==> config.mk <==
export PLATFORM = asap7
export DESIGN_NAME = spi_reg_master_flat
export DESIGN_NICKNAME = d
export VERILOG_FILES = /design/src/rtl/spi_reg_master_if.sv /design/src/rtl/spi_reg_master.sv /design/src/flat_wrapper.sv
export SDC_FILE = /design/constraint.sdc
export NUM_CORES = 1
export LEC_CHECK = 0
export BUFFER_PORTS_ARGS = -buffer_cell BUFx4_ASAP7_75t_R
export CORE_MARGIN = 2
export CORE_UTILIZATION = 50
export CORNER = BC
export DETAILED_ROUTE_END_ITERATION = 10
export HOLD_SLACK_MARGIN = 8.0
export PLACE_DENSITY = 0.72
export RECOVER_POWER = 50
export SLEW_MARGIN = 20
export SYNTH_ARGS = -nofsm -noshare
export SYNTH_HDL_FRONTEND = slang
export SYNTH_SLANG_ARGS = --single-unit
==> constraint.sdc <==
# times in ps, capacitances in fF
create_clock -name clk -period 200 [get_ports clk]
set_clock_uncertainty 5 [all_clocks]
set_input_delay 30 -clock clk [delete_from_list [all_inputs] [get_ports clk]]
set_output_delay 30 -clock clk [all_outputs]
set_load 0.5 [all_outputs]
==> src/rtl/spi_reg_master_if.sv <==
// Request/response bus between the harness-side requester and spi_reg_master.
interface spi_reg_master_if #(
  parameter int unsigned ADDR_W = 3,
  parameter int unsigned REG_W  = 8
) ();
  logic              start;
  logic              rw;
  logic [ADDR_W-1:0] addr;
  logic [1:0]        txn_width;
  logic [REG_W-1:0]  wdata;
  logic              busy;
  logic              done;
  logic [REG_W-1:0]  rdata;

  modport master (output start, rw, addr, txn_width, wdata,
                  input  busy, done, rdata);
  modport slave  (input  start, rw, addr, txn_width, wdata,
                  output busy, done, rdata);
endinterface

==> src/rtl/spi_reg_master.sv <==
// SPI mode-0 initiator: one command word plus one data word per request, MSB first.
module spi_reg_master #(
  parameter int unsigned ADDR_W  = 3,
  parameter int unsigned REG_W   = 8,
  parameter int unsigned CLK_DIV = 4
) (
  input  logic             clk,
  input  logic             rst,
  spi_reg_master_if.slave  bus,
  output logic             spi_cs_n,
  output logic             spi_clk,
  output logic             spi_mosi,
  input  logic             spi_miso
);
  localparam int unsigned SR_W  = 2 * REG_W;
  localparam int unsigned DIV_W = $clog2(CLK_DIV);
  localparam int unsigned BIT_W = $clog2(SR_W);

  typedef enum logic [2:0] {IDLE, SETUP, SHIFT, HOLD, GAP} state_t;

  state_t             state_q, state_d;
  logic [DIV_W-1:0]   div_q, div_d;
  logic [BIT_W-1:0]   bit_q, bit_d;
  logic [SR_W-1:0]    sr_q, sr_d;
  logic               rw_q, rw_d;
  logic               cs_n_q, cs_n_d;
  logic               sclk_q, sclk_d;
  logic               mosi_q, mosi_d;
  logic               busy_q, busy_d;
  logic               done_q, done_d;
  logic [REG_W-1:0]   rdata_q, rdata_d;
  logic [REG_W-1:0]   cmd;
  logic [REG_W-1:0]   wdata_sel;
  logic               div_end;

  // Command word: rw in the MSB, width code below it, address in the LSBs.
  always_comb begin
    cmd                 = '0;
    cmd[REG_W-1]        = bus.rw;
    cmd[REG_W-2 -: 2]   = bus.txn_width;
    cmd[ADDR_W-1:0]     = bus.addr;
    wdata_sel           = bus.rw ? bus.wdata : {REG_W{1'b0}};
  end

  always_ff @(posedge clk or posedge rst) begin
    if (rst) begin
      state_q <= IDLE;
      div_q   <= '0;
      bit_q   <= '0;
      sr_q    <= '0;
      rw_q    <= 1'b0;
      cs_n_q  <= 1'b1;
      sclk_q  <= 1'b0;
      mosi_q  <= 1'b0;
      busy_q  <= 1'b0;
      done_q  <= 1'b0;
      rdata_q <= '0;
    end else begin
      state_q <= state_d;
      div_q   <= div_d;
      bit_q   <= bit_d;
      sr_q    <= sr_d;
      rw_q    <= rw_d;
      cs_n_q  <= cs_n_d;
      sclk_q  <= sclk_d;
      mosi_q  <= mosi_d;
      busy_q  <= busy_d;
      done_q  <= done_d;
      rdata_q <= rdata_d;
    end
  end

  always_comb begin
    state_d = state_q;
    div_d   = div_q + DIV_W'(1);
    bit_d   = bit_q;
    sr_d    = sr_q;
    rw_d    = rw_q;
    cs_n_d  = cs_n_q;
    sclk_d  = sclk_q;
    mosi_d  = mosi_q;
    busy_d  = busy_q;
    done_d  = 1'b0;
    rdata_d = rdata_q;
    div_end = (div_q == DIV_W'(CLK_DIV - 1));

    case (state_q)
      IDLE: begin
        div_d = '0;
        if (bus.start) begin
          rw_d    = bus.rw;
          sr_d    = {cmd, wdata_sel};
          mosi_d  = cmd[REG_W-1];
          cs_n_d  = 1'b0;
          busy_d  = 1'b1;
          bit_d   = '0;
          state_d = SETUP;
        end
      end
      SETUP: begin
        if (div_end) begin
          div_d   = '0;
          bit_d   = '0;
          sclk_d  = 1'b1;
          state_d = SHIFT;
        end
      end
      SHIFT: begin
        if (div_end) begin
          div_d = '0;
          if (sclk_q) begin
            // Falling edge: advance MOSI, capture MISO held through the high phase.
            sclk_d = 1'b0;
            sr_d   = {sr_q[SR_W-2:0], 1'b0};
            mosi_d = sr_q[SR_W-2];
            if (!rw_q && (bit_q >= BIT_W'(REG_W)))
              rdata_d = {rdata_q[REG_W-2:0], spi_miso};
          end else if (bit_q == BIT_W'(SR_W - 1)) begin
            bit_d   = '0;
            state_d = HOLD;
          end else begin
            bit_d  = bit_q + BIT_W'(1);
            sclk_d = 1'b1;
          end
        end
      end
      HOLD: begin
        if (div_end) begin
          div_d   = '0;
          cs_n_d  = 1'b1;
          done_d  = 1'b1;
          state_d = GAP;
        end
      end
      GAP: begin
        if (div_end) begin
          div_d   = '0;
          busy_d  = 1'b0;
          state_d = IDLE;
        end
      end
      default: begin
        div_d   = '0;
        state_d = IDLE;
      end
    endcase
  end

  assign spi_cs_n  = cs_n_q;
  assign spi_clk   = sclk_q;
  assign spi_mosi  = mosi_q;
  assign bus.busy  = busy_q;
  assign bus.done  = done_q;
  assign bus.rdata = rdata_q;
endmodule

==> src/flat_wrapper.sv <==
// flat-port wrapper written by rule: the top's interface ports become plain ports
module spi_reg_master_flat 
#(
  parameter int unsigned ADDR_W  = 3,
  parameter int unsigned REG_W   = 8,
  parameter int unsigned CLK_DIV = 4
)
  (clk, rst, spi_cs_n, spi_clk, spi_mosi, spi_miso, bus_start, bus_rw, bus_addr, bus_txn_width, bus_wdata, bus_busy, bus_done, bus_rdata);
  spi_reg_master_if #(.ADDR_W(ADDR_W), .REG_W(REG_W)) bus_i ();
  input  logic clk;
  input  logic rst;
  output logic spi_cs_n;
  output logic spi_clk;
  output logic spi_mosi;
  input  logic spi_miso;
  input wire logic [$bits(bus_i.start)-1:0] bus_start;
  input wire logic [$bits(bus_i.rw)-1:0] bus_rw;
  input wire logic [$bits(bus_i.addr)-1:0] bus_addr;
  input wire logic [$bits(bus_i.txn_width)-1:0] bus_txn_width;
  input wire logic [$bits(bus_i.wdata)-1:0] bus_wdata;
  output wire logic [$bits(bus_i.busy)-1:0] bus_busy;
  output wire logic [$bits(bus_i.done)-1:0] bus_done;
  output wire logic [$bits(bus_i.rdata)-1:0] bus_rdata;
  assign bus_i.start = bus_start;
  assign bus_i.rw = bus_rw;
  assign bus_i.addr = bus_addr;
  assign bus_i.txn_width = bus_txn_width;
  assign bus_i.wdata = bus_wdata;
  assign bus_busy = bus_i.busy;
  assign bus_done = bus_i.done;
  assign bus_rdata = bus_i.rdata;
  spi_reg_master #(.ADDR_W(ADDR_W), .REG_W(REG_W), .CLK_DIV(CLK_DIV)) u_core (.clk(clk), .rst(rst), .bus(bus_i), .spi_cs_n(spi_cs_n), .spi_clk(spi_clk), .spi_mosi(spi_mosi), .spi_miso(spi_miso));
endmodule
==> summary.txt, run 1 <==
Status
  – Status: complete, no violations

Synthesis
  – Sequential fraction of the synthesis area: 0.462
  – Syn Inst Count: 222
  – Flops & latches, synth: 38
  – Synthesized area per cell: 0.141 µm²
  – Yosys warns: 1
  – Synth Cell Area: 31.2 µm²
  – Largest family of logic cells by synthesized area: simple AND/OR/NAND/NOR gates
  – Synth top area share: 0.462
  – Simple-gate share of the synthesized area: 0.221
  – Netlist cell types: 31
  – Area leader, netlist: DFFASRHQNx1
  – Adder-Cell Fraction of Synth Area: 0
  – Complex-gate fraction of the synthesized area: 0.197
  – Xor and xnor area share after synthesis: 0.0206
  – Synth top area cells: DFFASRHQNx1 46%, AO21x1 10%, NOR2x1 6.7%

Worst setup path
  – CP arrival: 205 ps
  – Crit path cell chain: AND2x4 > NAND2x1 > BUFx3 > AO21x1 > AO21x1
  – CP peak stage delay: 58 ps
  – Stages on worst setup path: 5
  – Crit. End Element: flop
  – Worst Path Max Fanout: 17
  – Top delay family on crit path: flip-flops
  – Buf+Inv Stages, Crit Path: 1
  – Req. time, crit path: 220 ps
  – CP Launch Type: flop
  – Worst r2r path cells: 5
  – Cell at the slowest stage of the critical path: DFFASRHQNx1
  – Cell mode on critical path: AO21x1
  – Critical path class: flop to flop

Floorplanning
  – Die ar.: 142 µm²
  – Chip height: 11.9 µm
  – Initial core utilization: 0.527
  – DIE WIDTH: 11.9 µm
  – IO Count: 31
  – Core box area: 59.2 µm²
  – Num rows: 28

Detailed routing
  – Drt initial violations: 63
  – Pre-antenna DRT Iters: 3
  – Final ANT Viol Nets: 0
  – DR WL/cell: 1.57 µm
  – DRC Markers: 0
  – Total number of vias: 2105
  – WL final: 552 µm
  – Post-DR vias/cell: 5.98

GRT
  – Grt M3 use: 0.0959
  – First-pass GRT wire length: 921 µm
  – Gr busiest metal: M2
  – Largest net degree at the start of global routing: 33
  – Overall Global Routing Usage: 0.0503
  – M2 Use GR: 0.115
  – Vias in the first global route: 1987
  – Overflow after GRT: 0
  – GR M4 Demand/Resource: 0.0192

Timing
  – Worst slew margin: 0.767
  – Fmax: 5390 MHz
  – Hold Violations, Final: 0
  – Period utilisation layout: 0.927
  – Minimum clock period: 185 ps
  – Final setup fails: 0
  – RSZ-0062 raised after global routing: no
  – Slew Limit Fails: 0
  – Slew @ Worst Pin: 74.4 ps
  – Final worst setup slack: 14.6 ps
  – TNS Setup: 0 ps

Job
  – Max Cap Viol: 0

Placed design
  – GP Congestion: 0.548
  – Post-place setup slack: 21.5 ps
  – DP Cell Count: 342
  – HPWL after detailed placement: 420 µm
  – Buffers on Ports: 30

Layout
  – Share of layout cells above drive strength 1: 0.260
  – Sequential Area: 14.4 µm²
  – Multi-input gate area: 13.7 µm²
  – # nets final: 313
  – Fill cell count: 343
  – Layout overhead on the synthesized area: 21.1%
  – Non-filler cells, final: 352
  – Ant diodes: 0

Min path
  – Hold crit path type: input port to flop
  – Hold depth: 3

Pwr
  – Pwr Total: 1260 µW
  – VDD IR max: 7.65 mV
  – Power Density: 33300 mW/mm²
  – Leakage: 0.0186 µW

Clocking
  – Clock Tree Root: BUFx2
  – Skew-Pair Late Insertion Delay: 39 ps
  – CTS buffer count: 5
  – Clk pin slew, worst setup/hold paths: 26 ps
  – Clock Path Buffers: 2
  – CTS Sinks: 38
  – Post-CTS setup buffers: 0
  – Number of H-tree levels: 2
  – CTS tree: built
  – Post-cts sizing count: 0
==> path summary, 6_finish.rpt <==
path	from	end	slack, ps
setup / recovery	u_core.state_q[2]	u_core.sr_q[13]	15
hold / removal	bus_wdata[0]	u_core.sr_q[0]	10
setup reg to reg	u_core.state_q[2]	u_core.sr_q[13]	15
hold reg to reg	u_core.bit_q[3]	u_core.bit_q[3]	42
max in group asynchronous	rst	u_core.sr_q[12]	107
min in group asynchronous	rst	u_core.bus.rdata[2]	16
==> through the flow <==
step | utilization | hold slack, ps | cell area, µm²
floorplan | - | 29.9 | 32.8
global placement | 0.622 | 41.4 | 36.8
detailed placement | 0.622 | 42.5 | 36.8
CTS | 0.639 | 10.0 | 37.8
global route | 0.638 | 8.67 | 37.8
finish | 0.638 | 10.4 | 37.8
==> registers in the layout, indices dropped and copies added (netlist names) <==
register,flops
u_core.bit_q,4
u_core.bus.busy,1
u_core.bus.done,1
u_core.bus.rdata,8
u_core.div_q,2
u_core.rw_q,1
u_core.spi_clk,1
u_core.spi_cs_n,1
u_core.spi_mosi,1
u_core.sr_q,15
u_core.state_q,3
==> cell type report <==
type                       count  share of cell area
timing repair buffer          44               0.113
inverter                      29              0.0336
tap                           56              0.0432
clock buffer                   8              0.0224
tie                           38              0.0440
sequential                    38               0.381
multi-input combinational    139               0.362
==> synth_stat cells (all sizes together) <==
cell        n
NAND3       1
OR2         2
AO31        1
TIEHI       1
OR3         6
DFFASRHQN  38
NOR2       24
BUF        15
OA211       1
AO221       2
OAI22       1
AND4        5
NAND2      18
AND2        6
AND5        1
AO21       36
NOR3        2
AOI22       1
INV        29
XNOR2       3
OR5         1
OA21       11
XOR2        1
AND3        8
OAI21       8
==> power breakdown <==
| part | total, µW | internal, µW | switching (µW) |
|---|---|---|---|
| clock | 188 | 96.1 | 92.3 |
| sequential | 445 | 366 | 78.2 |
| combinational | 627 | 307 | 320 |
==> worst min-delay path: cells and delay by family <==
kind,cells,cell delay [ps]
AO/OA/AOI/OAI,1,13
buffers and inverters,1,15
AND/OR/NAND/NOR,1,11
==> per-layer routing <==
layer	wire length, µm	part of all wire
M2	216	0.39
M3	271	0.49
M4	44	0.080
M5	19	0.034
M6	0	0
M7	0	0
==> timing repair <==
item                                    CTS  global route
hold buffers                              2             0
endpoints found under the setup margin    0             0
endpoints found under the hold margin    10             0
==> logic make-up after synthesis <==
logic type | Yosys count
and+or+nand+nor | 74
other | 1
xor gates and xnor gates | 4
DFF | 38
AOI/OAI and AO/OA | 61
buffers and inverters | 44
==> cell usage in the layout (no fill, tap or decap), drive strengths merged, types with 2 or more instances in the layout <==
master     count
DFFASRHQN     38
TIEHI         38
XNOR2          3
OAI21          8
OR3            6
AND2           6
BUF           52
AND3           8
INV           29
OA21          11
AND4           5
NAND2         18
AO221          2
OR2            2
NOR2          24
AO21          36
NOR3           2
Note: power is estimated with default switching activity, not from simulation.
==> run 2, diff against run 1 <==
--- a/config.mk
+++ b/config.mk
@@ -13,6 +13,7 @@
 export HOLD_SLACK_MARGIN = 8.0
 export PLACE_DENSITY = 0.72
 export RECOVER_POWER = 50
+export REMOVE_ABC_BUFFERS = 1
 export SLEW_MARGIN = 20
 export SYNTH_ARGS = -nofsm -noshare
 export SYNTH_HDL_FRONTEND = slang
==> summary.txt, run 2 (synthesized netlist as in run 1, its figures left out) <==
Min path
  – Hold Path Sink: u_core.sr_q[0]
  – Hold depth: 3 (unchanged)
  – Hold crit path type: input port to flop
  – Hold Startpoint: bus_wdata[0]

GRT
  – Vias in the first global route: 1955 (-1.6%)
  – Largest net degree at the start of global routing: 39 (+18%)
  – Overall Global Routing Usage: 0.0496 (-0.000705)
  – First-pass GRT wire length: 921 µm (unchanged)
  – Overflow after GRT: 0 (unchanged)

Clocking
  – Number of H-tree levels: 2 (unchanged)
  – Clock Path Buffers: 2 (unchanged)
  – CTS Sinks: 38 (unchanged)
  – CTS tree: built
  – Skew-Pair Late Insertion Delay: 40 ps (about the same)
  – Clk pin slew, worst setup/hold paths: 28 ps (+2 ps)
  – Post-cts sizing count: 0 (unchanged)
  – Clock Tree Root: BUFx2
  – CTS buffer count: 5 (unchanged)

Worst setup path
  – Req. time, crit path: 223 ps (+3 ps)
  – RR Startpoint: u_core.state_q[0]
  – RR Endpoint: u_core.bit_q[2]
  – CP Launch Type: flop
  – Cell at the slowest stage of the critical path: DFFASRHQNx1
  – CP arrival: 203 ps (-2 ps)
  – Crit. End Element: flop
  – CP peak stage delay: 56 ps (-2 ps)
  – Worst Path Max Fanout: 7 (-10)
  – Worst r2r path cells: 5 (unchanged)
  – Top delay family on crit path: compound AO/OA/AOI/OAI gates
  – Crit path cell chain: BUFx2 > AND3x1 > AO21x1 > OAI21x1 > AO221x1
  – Critical path class: flop to flop
  – R2R Setup Slk: 20 ps (+5 ps)
  – Buf+Inv Stages, Crit Path: 1 (unchanged)

Placed design
  – HPWL after detailed placement: 417 µm (-0.79%)
  – GP Congestion: 0.525 (-4.1%)
  – Buffers on Ports: 30 (unchanged)
  – Post-place setup slack: 26.3 ps (+4.83 ps)

Pwr
  – Leakage: 0.0185 µW (about the same)
  – VDD IR max: 9.79 mV (+28%)
  – Power Density: 33000 mW/mm² (-1.1%)
  – Pwr Total: 1240 µW (-1.2%)

Layout
  – Ant diodes: 0 (unchanged)
  – Max reg flops: 15 (unchanged)
  – # nets final: 314 (+0.32%)
  – Share of layout cells above drive strength 1: 0.263 (+0.00249)
  – Top reg by flops: u_core.sr_q
  – Layout overhead on the synthesized area: 20.9%
  – Core Util, Final: 0.637 (-0.000985)
  – Commonest cells after routing, fill and taps aside: 38 x DFFASRHQNx1, 38 x TIEHIx1, 36 x AO21x1

Floorplanning
  – Initial core utilization: 0.527 (unchanged)
  – DIE WIDTH: 11.9 µm (unchanged)
  – Core box area: 59.2 µm² (unchanged)
  – Die ar.: 142 µm² (unchanged)
  – Chip height: 11.9 µm (unchanged)
  – IO Count: 31 (unchanged)
  – Num rows: 28 (unchanged)

Detailed routing
  – M4 WL: 53 µm (+20%)
  – Post-DR vias/cell: 6.04 (+1.0%)
  – DRC Markers: 0 (unchanged)
  – Total number of vias: 2133 (+1.3%)
  – Pre-antenna DRT Iters: 2 (-1)
  – Drt initial violations: 82 (+30%)
  – M3 WL: 279 µm (+3.0%)
  – WL final: 558 µm (+1.1%)
  – Final ANT Viol Nets: 0 (unchanged)
  – Wl on M2: 206 µm (-4.6%)
  – DR WL/cell: 1.58 µm (+0.80%)

Job
  – Max Cap Viol: 0 (unchanged)

Timing
  – Fmax: 5540 MHz (+2.8%)
  – Slew Limit Fails: 0 (unchanged)
  – TNS Setup: 0 ps (unchanged)
  – Final setup fails: 0 (unchanged)
  – Worst hold margin: 10.5 ps (+0.112 ps)
  – Hold Violations, Final: 0 (unchanged)
  – Worst slew margin: 0.618 (-0.150)
  – RSZ-0062 raised after global routing: no
  – Final worst setup slack: 19.6 ps (+5.04 ps)
  – Period utilisation layout: 0.902 (-0.0252)
  – Minimum clock period: 180 ps (-5.04 ps)
  – Slew @ Worst Pin: 122 ps (+47.9 ps)

Status
  – Status: complete, no violations
==> run 2: cell types whose count changed in the layout (fill, tap and decap cells not counted), sizes merged <==
cell and delta:
BUF -2, INV +3
==> run 2: routing by layer <==
| layer | share of wire | track usage | vias up |
|---|---|---|---|
| M1 | - | - | 832 |
| M2 | 0.37 | 0.109 | 1154 |
| M3 | 0.50 | 0.101 | 125 |
| M4 | 0.095 | 0.0192 | 22 |
| M5 | 0.034 | 0.0118 | 0 |
| M6 | 0 | 0 | 0 |
| M7 | 0 | 0 | - |
==> run 2: repair_timing <==
action	CTS	global route
endpoints found under the setup margin	0	0
hold buffers	1	0
setup buffers	0	0
endpoints found under the hold margin	1	0
==> run 2: worst max path at each step <==
stage                      startpoint         endpoint  slack [ps]  cells past startpoint
floorplan           u_core.state_q[1]   u_core.sr_q[0]         -30                      4
global placement    u_core.state_q[0]   u_core.sr_q[0]          27                      5
detailed placement  u_core.state_q[0]   u_core.sr_q[0]          26                      5
CTS                 u_core.state_q[2]   u_core.sr_q[0]          23                      5
global route        u_core.state_q[0]  u_core.bit_q[2]          14                      5
finish              u_core.state_q[0]  u_core.bit_q[2]          20                      5
==> run 2: through the flow <==
step / area, µm² / instances
2_1_floorplan: 31.0 / 244
3_3_place_gp: 37.1 / 344
3_5_place_dp: 37.1 / 344
4_1_cts: 37.7 / 353
5_1_grt: 37.7 / 353
6_report: 37.7 / 353
==> run 2: tightest hold or removal path, delay by kind of cell <==
family,cells,cell delay (ps)
AO/OA/AOI/OAI,1,14
buffers and inverters,1,15
AND/OR/NAND/NOR,1,11
==> run 2: area by class of cell <==
cell class                 instances  area [µm²]
clock buffer                       5       0.365
clock inverter                     3       0.248
fill                             330        21.5
inverter                          29        1.27
multi-input combinational        139        13.7
sequential                        38        14.4
tap                               56        1.63
tie                               38        1.66
timing repair buffer              45        4.45
==> run 2: power by group <==
part	total (µW)	internal [µW]	leakage (µW)	switching [µW]
combinational	650	322	0.0141	328
sequential	444	367	0.00410	77.0
clock	151	44.2	0.000397	106
total	1240	733	0.0185	511
==> run 3, diff against run 2 <==
--- a/config.mk
+++ b/config.mk
@@ -7,11 +7,11 @@
 export LEC_CHECK = 0
 export BUFFER_PORTS_ARGS = -buffer_cell BUFx4_ASAP7_75t_R
 export CORE_MARGIN = 2
-export CORE_UTILIZATION = 50
+export CORE_UTILIZATION = 58
 export CORNER = BC
 export DETAILED_ROUTE_END_ITERATION = 10
 export HOLD_SLACK_MARGIN = 8.0
-export PLACE_DENSITY = 0.72
+export PLACE_DENSITY = 0.81
 export RECOVER_POWER = 50
 export REMOVE_ABC_BUFFERS = 1
 export SLEW_MARGIN = 20
==> summary.txt, run 3 (synthesized netlist as in run 1, its figures left out) <==
Worst setup path
  – Crit. End Element: flop
  – CP arrival: 216 ps (+13 ps)
  – Top delay family on crit path: flip-flops
  – Buf+Inv Stages, Crit Path: 1 (unchanged)
  – Crit path cell chain: AND4x1 > AO31x2 > BUFx6f > NOR2x1 > AO21x1
  – Cell at the slowest stage of the critical path: DFFASRHQNx1
  – Worst Path Max Fanout: 32 (+25)
  – Req. time, crit path: 229 ps (+7 ps)
  – Critical path class: flop to flop
  – Worst r2r path cells: 5 (unchanged)
  – Stages on worst setup path: 5 (unchanged)
  – CP Launch Type: flop
  – CP peak stage delay: 59 ps (+3 ps)

Detailed routing
  – DR WL/cell: 1.57 µm (-0.77%)
  – Total number of vias: 2159 (+1.2%)
  – WL final: 549 µm (-1.6%)
  – Drt initial violations: 51 (-38%)
  – Final ANT Viol Nets: 0 (unchanged)
  – Pre-antenna DRT Iters: 4 (+2)
  – Post-DR vias/cell: 6.17 (+2.1%)
  – DRC Markers: 0 (unchanged)

Floorplanning
  – Core box area: 50.8 µm² (-14%)
  – Chip height: 11.3 µm (-4.7%)
  – Num rows: 26 (-7.1%)
  – Die ar.: 128 µm² (-9.3%)
  – IO Count: 31 (unchanged)
  – Initial core utilization: 0.614 (+0.0871)
  – DIE WIDTH: 11.3 µm (-4.7%)

Layout
  – Share of layout cells above drive strength 1: 0.265 (+0.00247)
  – Core Util, Final: 0.745 (+0.108)
  – Commonest cells after routing, fill and taps aside: 38 x DFFASRHQNx1, 38 x TIEHIx1, 36 x AO21x1
  – Max reg flops: 15 (unchanged)
  – Ant diodes: 0 (unchanged)
  – Layout overhead on the synthesized area: 21.3%
  – # nets final: 315 (+0.32%)
  – Non-filler cells, final: 350 (-0.85%)
  – Top reg by flops: u_core.sr_q

Clocking
  – CTS tree: built
  – Skew-Pair Late Insertion Delay: 39 ps (about the same)
  – CTS buffer count: 5 (unchanged)
  – CTS Sinks: 38 (unchanged)
  – Clk pin slew, worst setup/hold paths: 28 ps (about the same)
  – Clock Tree Root: BUFx2
  – Number of H-tree levels: 2 (unchanged)
  – Clock Path Buffers: 2 (unchanged)

Pwr
  – VDD IR max: 7.78 mV (-21%)
  – Leakage: 0.0187 µW (+1.0%)
  – Power Density: 33600 mW/mm² (+1.9%)
  – Pwr Total: 1270 µW (+2.2%)

Job
  – Max Cap Viol: 0 (unchanged)

GRT
  – Vias in the first global route: 1999 (+2.3%)
  – First-pass GRT wire length: 910 µm (-1.2%)
  – Overflow after GRT: 0 (unchanged)
  – Largest net degree at the start of global routing: 33 (-15%)
  – Overall Global Routing Usage: 0.0540 (+0.00440)

Placed design
  – DP Cell Count: 340 (-1.2%)
  – Buffers on Ports: 30 (unchanged)
  – GP Congestion: 0.556 (+6.0%)
  – HPWL after detailed placement: 426 µm (+2.3%)

Timing
  – Minimum clock period: 187 ps (+6.51 ps)
  – Final setup fails: 0 (unchanged)
  – Slew @ Worst Pin: 73.7 ps (-48.6 ps)
  – Hold Violations, Final: 0 (unchanged)
  – Period utilisation layout: 0.934 (+0.0325)
  – Fmax: 5350 MHz (-3.5%)
  – Worst hold margin: 13.0 ps (+2.48 ps)
  – Slew Limit Fails: 0 (unchanged)
  – Worst slew margin: 0.770 (+0.152)
  – RSZ-0062 raised after global routing: no

Min path
  – Hold depth: 3 (unchanged)
  – Hold crit path type: input port to flop

Status
  – Status: complete, no violations
==> run 3: cell types whose count changed in the layout (fill, tap and decap cells not counted), sizes merged <==
| cell | previous run | this run |
|---|---|---|
| INV | 32 | 29 |
| BUF | 50 | 54 |
==> run 3: report_power, final <==
| group | internal, µW | switching [µW] | total, µW |
|---|---|---|---|
| Combinational | 316 | 319 | 635 |
| Sequential | 366 | 81.0 | 447 |
| Clock | 96.1 | 93.0 | 189 |
| Total | 778 | 493 | 1270 |
==> run 3: layout make-up <==
class                   count  area [µm²]
flip-flops and latches     38        14.4
repair buffers             46        4.45
multi-input cells         139        13.7
well taps                  52        1.52
fillers                   290        13.0
tie cells                  38        1.66
inverters                  29        1.27
clock buffers               8       0.846
==> run 3: path summary, 6_finish.rpt <==
| kind | start | end | slack (ps) |
|---|---|---|---|
| setup / recovery | u_core.state_q[0] | u_core.sr_q[1] | 13 |
| setup reg to reg | u_core.state_q[0] | u_core.sr_q[1] | 13 |
| hold reg to reg | u_core.bit_q[3] | u_core.bit_q[3] | 42 |
| max in group asynchronous | rst | u_core.bit_q[3] | 111 |
| hold / removal | bus_addr[2] | u_core.sr_q[10] | 13 |
| min in group asynchronous | rst | u_core.sr_q[5] | 16 |
==> run 3: what timing repair did <==
action / CTS / global route
hold endpoints to repair: 10 / 0
hold buffers: 2 / 0
resized for setup: 0 / 0
setup buffers: 0 / 0
==> run 3: routing by layer <==
layer / track usage / up-vias / wire (µm)
M2: 0.120 / 1186 / 198
M3: 0.107 / 114 / 279
M6: 0 / 0 / 0
M7: 0 / - / 0
M1: - / 834 / -
M4: 0.0175 / 25 / 47
M5: 0.0177 / 0 / 23
==> run 3: metrics by stage <==
stage                     worst slack, ps  instance area (µm²)  TNS (ps)
after floorplan                     -29.5                 31.0      -397
final                                13.1                 37.8         0
after global routing                 11.3                 37.8         0
after CTS                            16.9                 37.9         0
after detailed placement             21.5                 36.9         0
after global placement               23.1                 36.9         0
==> run 3: worst min-delay path: cells and delay by family <==
family | cells | cell delay [ps]
compound gates | 2 | 27
buf+inv | 1 | 15
